==> src/rtl/sram_arb_pkg.sv <==
// -----------------------------------------------------------------------------
// sram_arb_pkg
// Shared definitions for the two-master SRAM arbiter:
//   state_t      - arbiter FSM encoding (ST_IDLE = 0, ST_BUSY = 1)
//   M0, M1       - master index constants used for grant / owner / last-grant
//   other_master - returns the index of the opposite master
// -----------------------------------------------------------------------------
package sram_arb_pkg;

   typedef enum logic {
      ST_IDLE = 1'b0,   // no transfer in flight, grant is combinational
      ST_BUSY = 1'b1    // slave stalled a transfer, owner is locked
   } state_t;

   localparam logic M0 = 1'b0;
   localparam logic M1 = 1'b1;

   function automatic logic other_master(input logic idx);
      return ~idx;
   endfunction

endpackage

==> src/rtl/arb_rr2.sv <==
// -----------------------------------------------------------------------------
// arb_rr2
// Two-input arbiter used by sram_arbiter_2m while no transfer is in flight.
// Default build: round-robin. When both inputs request, the master that was
// NOT granted on the last completion wins; a sole requester always wins.
// The last-grant register resets to M1 so that M0 wins the first contention.
//
// Optional feature (macro ARB_FIXED_PRIO_EN): fixed priority, M0 always wins
// contention and the last-grant register does not exist.
//
// Ports:
//   clk, rst_n   - clock, asynchronous active-low reset
//   i_req0/1     - current requests of master 0 / 1
//   i_upd        - a transfer completes this cycle (update last-grant)
//   i_upd_idx    - index of the master whose transfer completes
//   o_gnt_vld    - at least one master is requesting
//   o_gnt_idx    - index of the winning master (meaningful when o_gnt_vld)
// -----------------------------------------------------------------------------
module arb_rr2
   import sram_arb_pkg::*;
(
   input  logic clk,
   input  logic rst_n,
   input  logic i_req0,
   input  logic i_req1,
   input  logic i_upd,
   input  logic i_upd_idx,
   output logic o_gnt_vld,
   output logic o_gnt_idx
);

`ifdef ARB_FIXED_PRIO_EN

   // No history is kept in this build; the update inputs and clocking are
   // intentionally left without a load.
   logic w_unused;
   assign w_unused = &{1'b0, clk, rst_n, i_upd, i_upd_idx};

   always_comb begin
      o_gnt_vld = i_req0 | i_req1;
      o_gnt_idx = i_req0 ? M0 : M1;
   end

`else

   logic r_last;

   always_ff @(posedge clk or negedge rst_n) begin
      if (!rst_n) begin
         r_last <= M1;
      end else if (i_upd) begin
         r_last <= i_upd_idx;
      end
   end

   always_comb begin
      o_gnt_vld = i_req0 | i_req1;
      o_gnt_idx = M0;
      if (i_req0 && i_req1) begin
         o_gnt_idx = other_master(r_last);
      end else if (i_req1) begin
         o_gnt_idx = M1;
      end
   end

`endif

endmodule

==> src/rtl/sram_arbiter_2m.sv <==
// -----------------------------------------------------------------------------
// sram_arbiter_2m
// Shares one SRAM controller port between two masters.
//
// Handshake: a master raises mN_ce with its fields and holds them until it
// sees mN_wait low in the same cycle; that cycle is the completion (s_ce=1,
// s_wait=0 for that master). Read data on s_q is valid on the cycle after a
// read completion and is broadcast on both mN_rdata buses; only the master
// whose read completed consumes it.
//
// FSM: ST_IDLE grants combinationally from the current requests (zero added
// latency). If the slave stalls (s_wait=1) while s_ce=1, the FSM moves to
// ST_BUSY and locks the owner until the slave drops s_wait. If the owner
// drops its request while locked, s_ce falls to 0 and the FSM still waits
// for s_wait=0 before returning to ST_IDLE.
//
// Optional feature (macro ARB_FIXED_PRIO_EN): fixed-priority arbitration,
// see arb_rr2.
//
// Parameters: ADDR_W (word address width), DATA_W (data width, multiple of 8)
// Ports:
//   clk, rst_n                 - clock, asynchronous active-low reset
//   m0_* / m1_* (inputs)       - ce, wren, addr, byteena, wdata per master
//   m0_wait / m1_wait          - stall to each master
//   m0_rdata / m1_rdata        - read data (both equal s_q)
//   s_ce, s_wren, s_addr,
//   s_byteena, s_wdata         - request to the SRAM controller
//   s_wait, s_q                - controller busy and read data
//   o_dbg_state                - current FSM state (0 = IDLE, 1 = BUSY)
// -----------------------------------------------------------------------------
module sram_arbiter_2m
   import sram_arb_pkg::*;
#(
   parameter int ADDR_W = 9,
   parameter int DATA_W = 32
) (
   input  logic                  clk,
   input  logic                  rst_n,

   input  logic                  m0_ce,
   input  logic                  m0_wren,
   input  logic [ADDR_W-1:0]     m0_addr,
   input  logic [DATA_W/8-1:0]   m0_byteena,
   input  logic [DATA_W-1:0]     m0_wdata,
   output logic                  m0_wait,
   output logic [DATA_W-1:0]     m0_rdata,

   input  logic                  m1_ce,
   input  logic                  m1_wren,
   input  logic [ADDR_W-1:0]     m1_addr,
   input  logic [DATA_W/8-1:0]   m1_byteena,
   input  logic [DATA_W-1:0]     m1_wdata,
   output logic                  m1_wait,
   output logic [DATA_W-1:0]     m1_rdata,

   output logic                  s_ce,
   output logic                  s_wren,
   output logic [ADDR_W-1:0]     s_addr,
   output logic [DATA_W/8-1:0]   s_byteena,
   output logic [DATA_W-1:0]     s_wdata,
   input  logic                  s_wait,
   input  logic [DATA_W-1:0]     s_q,

   output logic                  o_dbg_state
);

   state_t r_state;
   state_t w_state_nxt;
   logic   r_owner;

   logic   w_arb_vld;
   logic   w_arb_idx;
   logic   w_gnt_vld;
   logic   w_gnt_idx;
   logic   w_done;
   logic   w_lock;

   arb_rr2 u_arb (
      .clk       (clk),
      .rst_n     (rst_n),
      .i_req0    (m0_ce),
      .i_req1    (m1_ce),
      .i_upd     (w_done),
      .i_upd_idx (w_gnt_idx),
      .o_gnt_vld (w_arb_vld),
      .o_gnt_idx (w_arb_idx)
   );

   // ---------------------------------------------------------------------
   // FSM state register and owner lock
   // ---------------------------------------------------------------------
   always_ff @(posedge clk or negedge rst_n) begin
      if (!rst_n) begin
         r_state <= ST_IDLE;
      end else begin
         r_state <= w_state_nxt;
      end
   end

   always_ff @(posedge clk or negedge rst_n) begin
      if (!rst_n) begin
         r_owner <= M0;
      end else if (w_lock) begin
         r_owner <= w_gnt_idx;
      end
   end

   // ---------------------------------------------------------------------
   // Next state and grant selection
   // ---------------------------------------------------------------------
   always_comb begin
      w_state_nxt = r_state;
      w_gnt_vld   = 1'b0;
      w_gnt_idx   = M0;
      w_lock      = 1'b0;
      case (r_state)
         ST_IDLE: begin
            w_gnt_vld = w_arb_vld;
            w_gnt_idx = w_arb_idx;
            if (w_gnt_vld && s_wait) begin
               w_lock      = 1'b1;
               w_state_nxt = ST_BUSY;
            end
         end
         ST_BUSY: begin
            // The other master is ignored; if the owner withdraws, s_ce
            // simply drops and we still wait for the slave to go idle.
            w_gnt_idx = r_owner;
            w_gnt_vld = (r_owner == M1) ? m1_ce : m0_ce;
            if (!s_wait) begin
               w_state_nxt = ST_IDLE;
            end
         end
         default: begin
            w_state_nxt = ST_IDLE;
         end
      endcase
   end

   assign w_done = w_gnt_vld & ~s_wait;

   // ---------------------------------------------------------------------
   // Slave-side request mux
   // ---------------------------------------------------------------------
   always_comb begin
      s_ce      = w_gnt_vld;
      s_wren    = m0_wren;
      s_addr    = m0_addr;
      s_byteena = m0_byteena;
      s_wdata   = m0_wdata;
      if (w_gnt_idx == M1) begin
         s_wren    = m1_wren;
         s_addr    = m1_addr;
         s_byteena = m1_byteena;
         s_wdata   = m1_wdata;
      end
   end

   // ---------------------------------------------------------------------
   // Master-side returns
   // ---------------------------------------------------------------------
   assign m0_wait  = m0_ce & ~(w_gnt_vld & (w_gnt_idx == M0) & ~s_wait);
   assign m1_wait  = m1_ce & ~(w_gnt_vld & (w_gnt_idx == M1) & ~s_wait);

   assign m0_rdata = s_q;
   assign m1_rdata = s_q;

   assign o_dbg_state = r_state;

endmodule

==> config.mk <==
export PLATFORM = ihp-sg13g2
export DESIGN_NAME = sram_arbiter_2m
export DESIGN_NICKNAME = d
export VERILOG_FILES = /design/src/rtl/sram_arb_pkg.sv /design/src/rtl/arb_rr2.sv /design/src/rtl/sram_arbiter_2m.sv
export SDC_FILE = /design/constraint.sdc
export NUM_CORES = 1
export LEC_CHECK = 0
export ABC_AREA = 1
export BUFFER_PORTS_ARGS = -buffer_cell sg13g2_buf_2
export CAP_MARGIN = 15
export CORE_MARGIN = 25
export CORE_UTILIZATION = 29
export CTS_CLUSTER_DIAMETER = 150
export CTS_CLUSTER_SIZE = 6
export DETAILED_ROUTE_END_ITERATION = 10
export PLACE_DENSITY_LB_ADDON = 0.1
export SLEW_MARGIN = 20
export SYNTH_ARGS = -nofsm -noshare
export SYNTH_HDL_FRONTEND = slang
export SYNTH_SLANG_ARGS = --single-unit
==> constraint.sdc <==
create_clock -name clk -period 1 [get_ports clk]
set_input_delay 0.05 -clock clk [delete_from_list [all_inputs] [get_ports clk]]
set_output_delay 0.05 -clock clk [all_outputs]
set_load 0.1 [all_outputs]
==> results of run 1 <==
final cells by class:
type	count	share of cell area
Clock inverter	1	0.00105
Sequential cell	3	0.0288
Clock buffer	3	0.00844
Inverter	52	0.0552
Multi-Input combinational cell	115	0.188
Timing Repair Buffer	182	0.719
repair_timing:
action                     4_1_cts  5_1_grt
gates resized for setup         11       14
hold endpoints to repair         0        0
setup buffers                    5        2
setup endpoints to repair       48       48
hold buffers                     0        0
pin swaps                        5       10
cell families (layout without fill, tap and decap cells):
logic type | after synthesis | count (layout) | synth area share
buf+inv | 126 | 238 | 0.461
simple gates | 66 | 66 | 0.245
compound gates | 49 | 49 | 0.221
flops | 3 | 3 | 0.0732
sequential cells by signal, indices dropped and copies added, names as in the netlist:
name and cells:
r_owner 1, u_arb.r_last 1, o_dbg_state 1
power by group through the flow:
stage | Combinational, mW | Sequential, mW | Clock, mW
final | 3.09 | 0.191 | 0.160
after global routing | 3.19 | 0.192 | 0.176
after CTS | 3.03 | 0.192 | 0.164
after detailed placement | 2.96 | 0.191 | 0
after global placement | 2.93 | 0.191 | 0
after floorplan | 1.86 | 0.201 | 0
through the flow:
stage	instances	TNS [ps]	hold slack (ps)	total power, mW
after detailed placement	346	-223	101	3.15
after global placement	346	-31.0	101	3.12
after global routing	356	-9920	68.4	3.56
after floorplan	244	-23650	147	2.06
final	356	-6330	78.3	3.44
after CTS	354	-7260	74.9	3.38
how the worst min path moves through the flow:
stage                        end    start  slack [ps]
floorplan                r_owner    rst_n         150
global placement    m0_rdata[13]  s_q[13]         100
detailed placement  m0_rdata[13]  s_q[13]         100
CTS                      r_owner    rst_n          70
global route        u_arb.r_last    rst_n          70
finish                   r_owner    rst_n          80
routing by layer:
metal   track usage  wire length, um  vias up
Metal2        0.152             4690      671
Metal5            0                0        -
Metal4      0.00104              101        0
Metal1            -                -      886
Metal3        0.123             4640       23
cell usage after synthesis:
cell type        instances  area [sq um]
sg13g2_buf_1            64           464
sg13g2_nand2_1          57           414
sg13g2_inv_1            52           283
sg13g2_o21ai_1          46           417
sg13g2_buf_8             6           142
sg13g2_buf_2             4          36.3
sg13g2_nor2_1            4          29.0
sg13g2_a21oi_1           3          27.2
sg13g2_dfrbpq_1          3           147
sg13g2_nor2b_1           2          18.1
sg13g2_nand2_2           1          10.9
sg13g2_nor2_2            1          10.9
sg13g2_nor3_1            1          9.07
placed cells by master, fill, tap and decap left out, drive strengths merged:
| cell type | n |
|---|---|
| a21oi | 3 |
| buf | 185 |
| dfrbpq | 3 |
| inv | 53 |
| nand2 | 58 |
| nor2 | 5 |
| nor2b | 2 |
| nor3 | 1 |
| o21ai | 46 |
critical path: cells and delay by family (launching register included):
family | cells | cell delay, ps
buf+inv | 5 | 430
compound gates | 1 | 200
simple gates | 3 | 150
flops | 1 | 180
==> tab_implementation.tex, run 1 <==
\begin{tabular}{lr}
\hline
Metric & Value \\
\hline
\multicolumn{2}{l}{\textbf{Place}} \\
Global placement routability congestion & 0.620 \\
Post-placement cell area & 4860 sq um \\
Buffers on Ports & 146 \\
Pre-CTS WS & -29.1 ps \\
Detail Placement HPWL & 8630 um \\
\multicolumn{2}{l}{\textbf{Floorplan}} \\
Total number of placement rows & 21 \\
Height of the die & 133 um \\
Width of the die & 133 um \\
Count of pins on the block boundary & 243 \\
DIE AREA & 17700 sq um \\
Inserted tap cell count & 0 \\
Starting Density & 0.306 \\
CORE AREA & 6550 sq um \\
\multicolumn{2}{l}{\textbf{Logic synthesis}} \\
FF+latch count, synth & 3 \\
Post-synthesis cell count & 244 \\
Yosys synthesis warning count & 1 \\
Nets in the synthesized netlist & 373 \\
Post-Syn Area per Cell & 8.23 sq um \\
Post-synthesis cell area & 2010 sq um \\
Sequential share of the synthesized area & 0.0732 \\
Yosys cell types & 13 \\
\multicolumn{2}{l}{\textbf{Cells and area}} \\
Storage cell area & 149 sq um \\
Number of filler instances in the final layout & 268 \\
Area growth, synth to finish & 157\% \\
Final standard cell area without fillers & 5160 sq um \\
Share of layout cells above drive strength 1 & 0.531 \\
Multi-input combinational cell area & 969 sq um \\
Net count, final & 486 \\
Final core utilization & 0.787 \\
Diodes inserted & 0 \\
\multicolumn{2}{l}{\textbf{Clocking}} \\
H-tree levels & 1 \\
Maximum clock path buffer count & 2 \\
Clock transition at the register clock pins on the worst setup and hold paths after CTS & 30 ps \\
TritonCTS clock tree & built \\
Clock Sinks & 3 \\
TritonCTS buffer count & 3 \\
Clk Latency, worst-skew pair & 160 ps \\
Clock Root Buffer & sg13g2\_buf\_4 \\
\multicolumn{2}{l}{\textbf{Critical path}} \\
Start of the worst register-to-register path & u\_arb.r\_last \\
R2R setup slack & 150 ps \\
Capture point of the critical path & s\_byteena[1] \\
Critical path's largest stage delay & 200 ps \\
Worst reg2reg path depth & 10 \\
Worst setup path class & register to output port \\
Worst EP required & 950 ps \\
CP Max Fanout & 8 \\
Cell type of the slowest stage on the worst timing path & sg13g2\_o21ai\_1 \\
Kind of end point of the critical path & output port \\
Crit path DAT & 1130 ps \\
First element of the critical path & u\_arb.r\_last \\
Cells along the critical path & inv\_2, nand2\_2, nand2\_2, nand2\_2, buf\_8, buf\_16, buf\_8, o21ai\_1, buf\_16 \\
Worst reg2reg path endpoint & u\_arb.r\_last \\
Launching element type of the critical path & register \\
Cell seen most often among critical-path stages & sg13g2\_nand2\_2 \\
\multicolumn{2}{l}{\textbf{Flow run}} \\
Number of maximum-capacitance violations & 0 \\
\multicolumn{2}{l}{\textbf{Global route}} \\
Wire length of the first global-routing pass & 12700 um \\
Number of antenna violations at the first check in global routing & 0 \\
Via count of the first global-routing pass & 1654 \\
Gr ovfl total & 0 \\
Maximum number of pins on one net before global-route repair & 9 \\
All-Layer GR Usage & 0.0683 \\
\multicolumn{2}{l}{\textbf{Detailed routing}} \\
Count of vias placed by the detailed router & 1580 \\
Count of routing violations after the opening detailed-route iteration & 81 \\
Routed wire length & 9430 um \\
Detailed Routing Iterations Pass 1 & 4 \\
DRC & 0 \\
Average detailed-routed wire length per instance & 26.5 um \\
Number of vias per cell & 4.44 \\
Number of routed nets with antenna violations & 0 \\
\multicolumn{2}{l}{\textbf{Pwr}} \\
Clock group share of total power & 0.046 \\
Leakage component of the power & 178 nW \\
Switching share of total power & 0.473 \\
Sw Pwr & 1.63 mW \\
Cell internal power dissipation & 1.81 mW \\
Worst vdd rail ir drop & 9.82 mV \\
Combinational fraction of design power & 0.898 \\
Cell area power density & 668 nW/um\^{}2 \\
Relative contribution of sequential cells to total power & 0.056 \\
\multicolumn{2}{l}{\textbf{Outcome}} \\
Status & complete, but fails checks \\
Violations in the final reports & setup timing \\
\multicolumn{2}{l}{\textbf{Timing}} \\
Least setup slack across all paths after layout & -178 ps \\
Transition time at the pin with the least slew margin & 229 ps \\
Hold Violations, Final & 0 \\
Final setup vio count & 48 \\
Pins over their fanout limit & 0 \\
Time the final worst path needs with I/O delays and setup & 1180 ps \\
Max Clock Skew & 2.01 ps \\
Unrepaired setup endpoints after global routing & true \\
Final Slew Violations & 0 \\
Final Cycle Share & 1.18 \\
Relative slew slack & 0.909 \\
F\_max & 0.849 GHz \\
\multicolumn{2}{l}{\textbf{Worst hold path}} \\
Worst min-delay path class & input pin to asynchronous set/reset pin \\
\hline
\end{tabular}
Note: power is estimated with default switching activity, not from simulation.
==> run 2, diff against run 1 <==
BUFFER_PORTS_ARGS = unset   (was -buffer_cell sg13g2_buf_2)
CORE_UTILIZATION = 45   (was 29)
DONT_BUFFER_PORTS = 1   (was unset)
==> run 2 against run 1 <==
  * The flow still finishes with violations (setup timing)
  * Die area is 23% lower
  * Fmax is 2.0% higher
  * Sequential cell count did not move
  * Non-clock buffer count down 92
  * Design area fell by 36%
  * First-iteration DRC count rose by 30%
  * Register-to-register slack better by 30 ps
  * Wire length decreased by 7.5%
  * Largest power group unchanged
==> tab_implementation.tex, run 2 (synthesis results as in run 1) <==
\begin{tabular}{lr}
\hline
Metric & Value \\
\hline
\multicolumn{2}{l}{\textbf{Critical path}} \\
R2R setup slack & 180 ps (was 150 ps) \\
Launching element type of the critical path & register (unchanged) \\
Kind of end point of the critical path & output port (unchanged) \\
Worst reg2reg path endpoint & u\_arb.r\_last (unchanged) \\
First element of the critical path & u\_arb.r\_last (unchanged) \\
Critical path's largest stage delay & 180 ps (was 200 ps) \\
CP Max Fanout & 8 (unchanged) \\
Cell seen most often among critical-path stages & sg13g2\_nand2\_2 (unchanged) \\
Worst reg2reg path depth & 9 (was 10) \\
Cell type of the slowest stage on the worst timing path & sg13g2\_dfrbpq\_2 (was sg13g2\_o21ai\_1) \\
Crit path DAT & 1110 ps (was 1130 ps) \\
Cells along the critical path & inv\_2, nand2\_2, nand2\_2, nand2\_2, buf\_1, buf\_8, buf\_1, o21ai\_1, buf\_8 (was inv\_2, nand2\_2, nand2\_2, nand2\_2, buf\_8, buf\_16, buf\_8, o21ai\_1, buf\_16) \\
Worst EP required & 950 ps (about the same) \\
Worst setup path class & register to output port (unchanged) \\
Start of the worst register-to-register path & u\_arb.r\_last (unchanged) \\
\multicolumn{2}{l}{\textbf{Timing}} \\
Time the final worst path needs with I/O delays and setup & 1160 ps (was 1180 ps) \\
Max Clock Skew & 3.87 ps (was 2.01 ps) \\
Final Cycle Share & 1.16 (was 1.18) \\
Final Slew Violations & 0 (unchanged) \\
Relative slew slack & 0.915 (was 0.909) \\
F\_max & 0.865 GHz (was 0.849 GHz) \\
Least setup slack across all paths after layout & -156 ps (was -178 ps) \\
Pins over their fanout limit & 0 (unchanged) \\
Hold Violations, Final & 0 (unchanged) \\
Unrepaired setup endpoints after global routing & true (unchanged) \\
Final setup vio count & 47 (was 48) \\
Setup TNS Final & -5020 ps (was -6330 ps) \\
Transition time at the pin with the least slew margin & 214 ps (was 229 ps) \\
\multicolumn{2}{l}{\textbf{Clocking}} \\
TritonCTS buffer count & 3 (unchanged) \\
Clk Latency, worst-skew pair & 140 ps (was 160 ps) \\
TritonCTS clock tree & built (unchanged) \\
Clock transition at the register clock pins on the worst setup and hold paths after CTS & 30 ps (about the same) \\
Maximum clock path buffer count & 2 (unchanged) \\
Clock Root Buffer & sg13g2\_buf\_2 (was sg13g2\_buf\_4) \\
H-tree levels & 1 (unchanged) \\
Clock Sinks & 3 (unchanged) \\
\multicolumn{2}{l}{\textbf{Pwr}} \\
Leakage component of the power & 109 nW (was 178 nW) \\
Worst vdd rail ir drop & 8.06 mV (was 9.82 mV) \\
Cell area power density & 813 nW/um\^{}2 (was 668 nW/um\^{}2) \\
\multicolumn{2}{l}{\textbf{Floorplan}} \\
Total number of placement rows & 17 (was 21) \\
Inserted tap cell count & 0 (unchanged) \\
Starting Density & 0.472 (was 0.306) \\
Height of the die & 117 um (was 133 um) \\
CORE AREA & 4260 sq um (was 6550 sq um) \\
Count of pins on the block boundary & 243 (unchanged) \\
DIE AREA & 13600 sq um (was 17700 sq um) \\
Width of the die & 117 um (was 133 um) \\
\multicolumn{2}{l}{\textbf{Cells and area}} \\
Net count, final & 394 (was 486) \\
Commonest cells after routing, fill and taps aside & sg13g2\_buf\_8, sg13g2\_inv\_1, sg13g2\_o21ai\_1 (was sg13g2\_buf\_2, sg13g2\_inv\_1, sg13g2\_nand2\_1, sg13g2\_buf\_16, sg13g2\_o21ai\_1) \\
Diodes inserted & 0 (unchanged) \\
Final core utilization & 0.771 (was 0.787) \\
Area growth, synth to finish & 63.3\% (was 157\%) \\
Share of layout cells above drive strength 1 & 0.375 (was 0.531) \\
Leading cell type in the layout, fill and taps excluded & sg13g2\_buf\_8 (was sg13g2\_buf\_2) \\
\multicolumn{2}{l}{\textbf{Place}} \\
Global placement routability congestion & 0.623 (was 0.620) \\
Pre-CTS WS & -74.7 ps (was -29.1 ps) \\
Detail Placement HPWL & 7390 um (was 8630 um) \\
Buffers on Ports & 0 (was 146) \\
\multicolumn{2}{l}{\textbf{Detailed routing}} \\
Count of routing violations after the opening detailed-route iteration & 105 (was 81) \\
DRC & 0 (unchanged) \\
Number of routed nets with antenna violations & 0 (unchanged) \\
Number of vias per cell & 5.18 (was 4.44) \\
Detailed Routing Iterations Pass 1 & 4 (unchanged) \\
Routed wire length & 8720 um (was 9430 um) \\
Average detailed-routed wire length per instance & 33.0 um (was 26.5 um) \\
Count of vias placed by the detailed router & 1367 (was 1580) \\
\multicolumn{2}{l}{\textbf{Global route}} \\
All-Layer GR Usage & 0.0807 (was 0.0683) \\
Wire length of the first global-routing pass & 11700 um (was 12700 um) \\
Via count of the first global-routing pass & 1369 (was 1654) \\
Gr ovfl total & 0 (unchanged) \\
Maximum number of pins on one net before global-route repair & 9 (unchanged) \\
Number of antenna violations at the first check in global routing & 0 (unchanged) \\
\multicolumn{2}{l}{\textbf{Outcome}} \\
Violations in the final reports & setup timing (unchanged) \\
Status & complete, but fails checks (unchanged) \\
\multicolumn{2}{l}{\textbf{Worst hold path}} \\
Min-Delay Startpoint & s\_wait \\
Terminating pin of the worst hold path & o\_dbg\_state \\
Worst min-delay path class & input pin to register (was input pin to asynchronous set/reset pin) \\
Hold Crit Depth & 2 \\
\multicolumn{2}{l}{\textbf{Flow run}} \\
Number of maximum-capacitance violations & 0 (unchanged) \\
\hline
\end{tabular}
==> run 2: layout make-up <==
cell class / instances / area [sq um]
clock buffers: 3 / 27.2
repair buffers: 90 / 1820
clock inverters: 1 / 5.44
inverters: 52 / 285
flip-flops and latches: 3 / 151
fillers: 193 / 976
multi-input cells: 115 / 994
==> run 2: report_power, final <==
| group | switching (mW) | internal, mW |
|---|---|---|
| clock | 0.0382 | 0.0614 |
| sequential | 0.00935 | 0.187 |
| combinational | 1.46 | 0.911 |
| total | 1.51 | 1.16 |
==> run 2: repair_timing <==
| action | in CTS | in global routing |
|---|---|---|
| hold buffers | 0 | 1 |
| setup buffers | 14 | 2 |
| hold endpoints to repair | 0 | 3 |
| setup endpoints to repair | 48 | 48 |
| gates resized for setup | 41 | 13 |
| pin swaps | 14 | 14 |
==> run 2: stage by stage <==
stage	cells	area (sq um)	hold WS [ps]	total power [mW]
2_1_floorplan	244	2050	147	2.06
3_3_place_gp	243	2750	101	2.27
3_5_place_dp	244	2760	101	2.29
4_1_cts	261	3200	7.88	2.62
5_1_grt	264	3280	62.4	2.76
6_report	264	3280	45.3	2.67
==> run 2: worst max-delay path by stage <==
stage | endpoint | slack (ps) | cells after the start
finish | s_wdata[24] | -160 | 9
detailed placement | s_wdata[0] | -70 | 11
global route | s_wdata[24] | -250 | 9
floorplan | s_wdata[10] | -500 | 6
CTS | s_wdata[0] | -120 | 10
global placement | s_wdata[6] | 50 | 8
==> run 2: per-layer routing <==
layer / vias up / wire length, um / global-route usage
Metal2: 640 / 4600 / 0.202
Metal3: 28 / 3990 / 0.128
Metal1: 699 / - / -
Metal5: - / 0 / 0
Metal4: 0 / 128 / 0.00237
==> run 2: critical path, delay by kind of cell, from the launching register on <==
kind	cells	cell delay, ps
simple gates	3	170
compound gates	1	150
buf+inv	5	460
flops	1	180
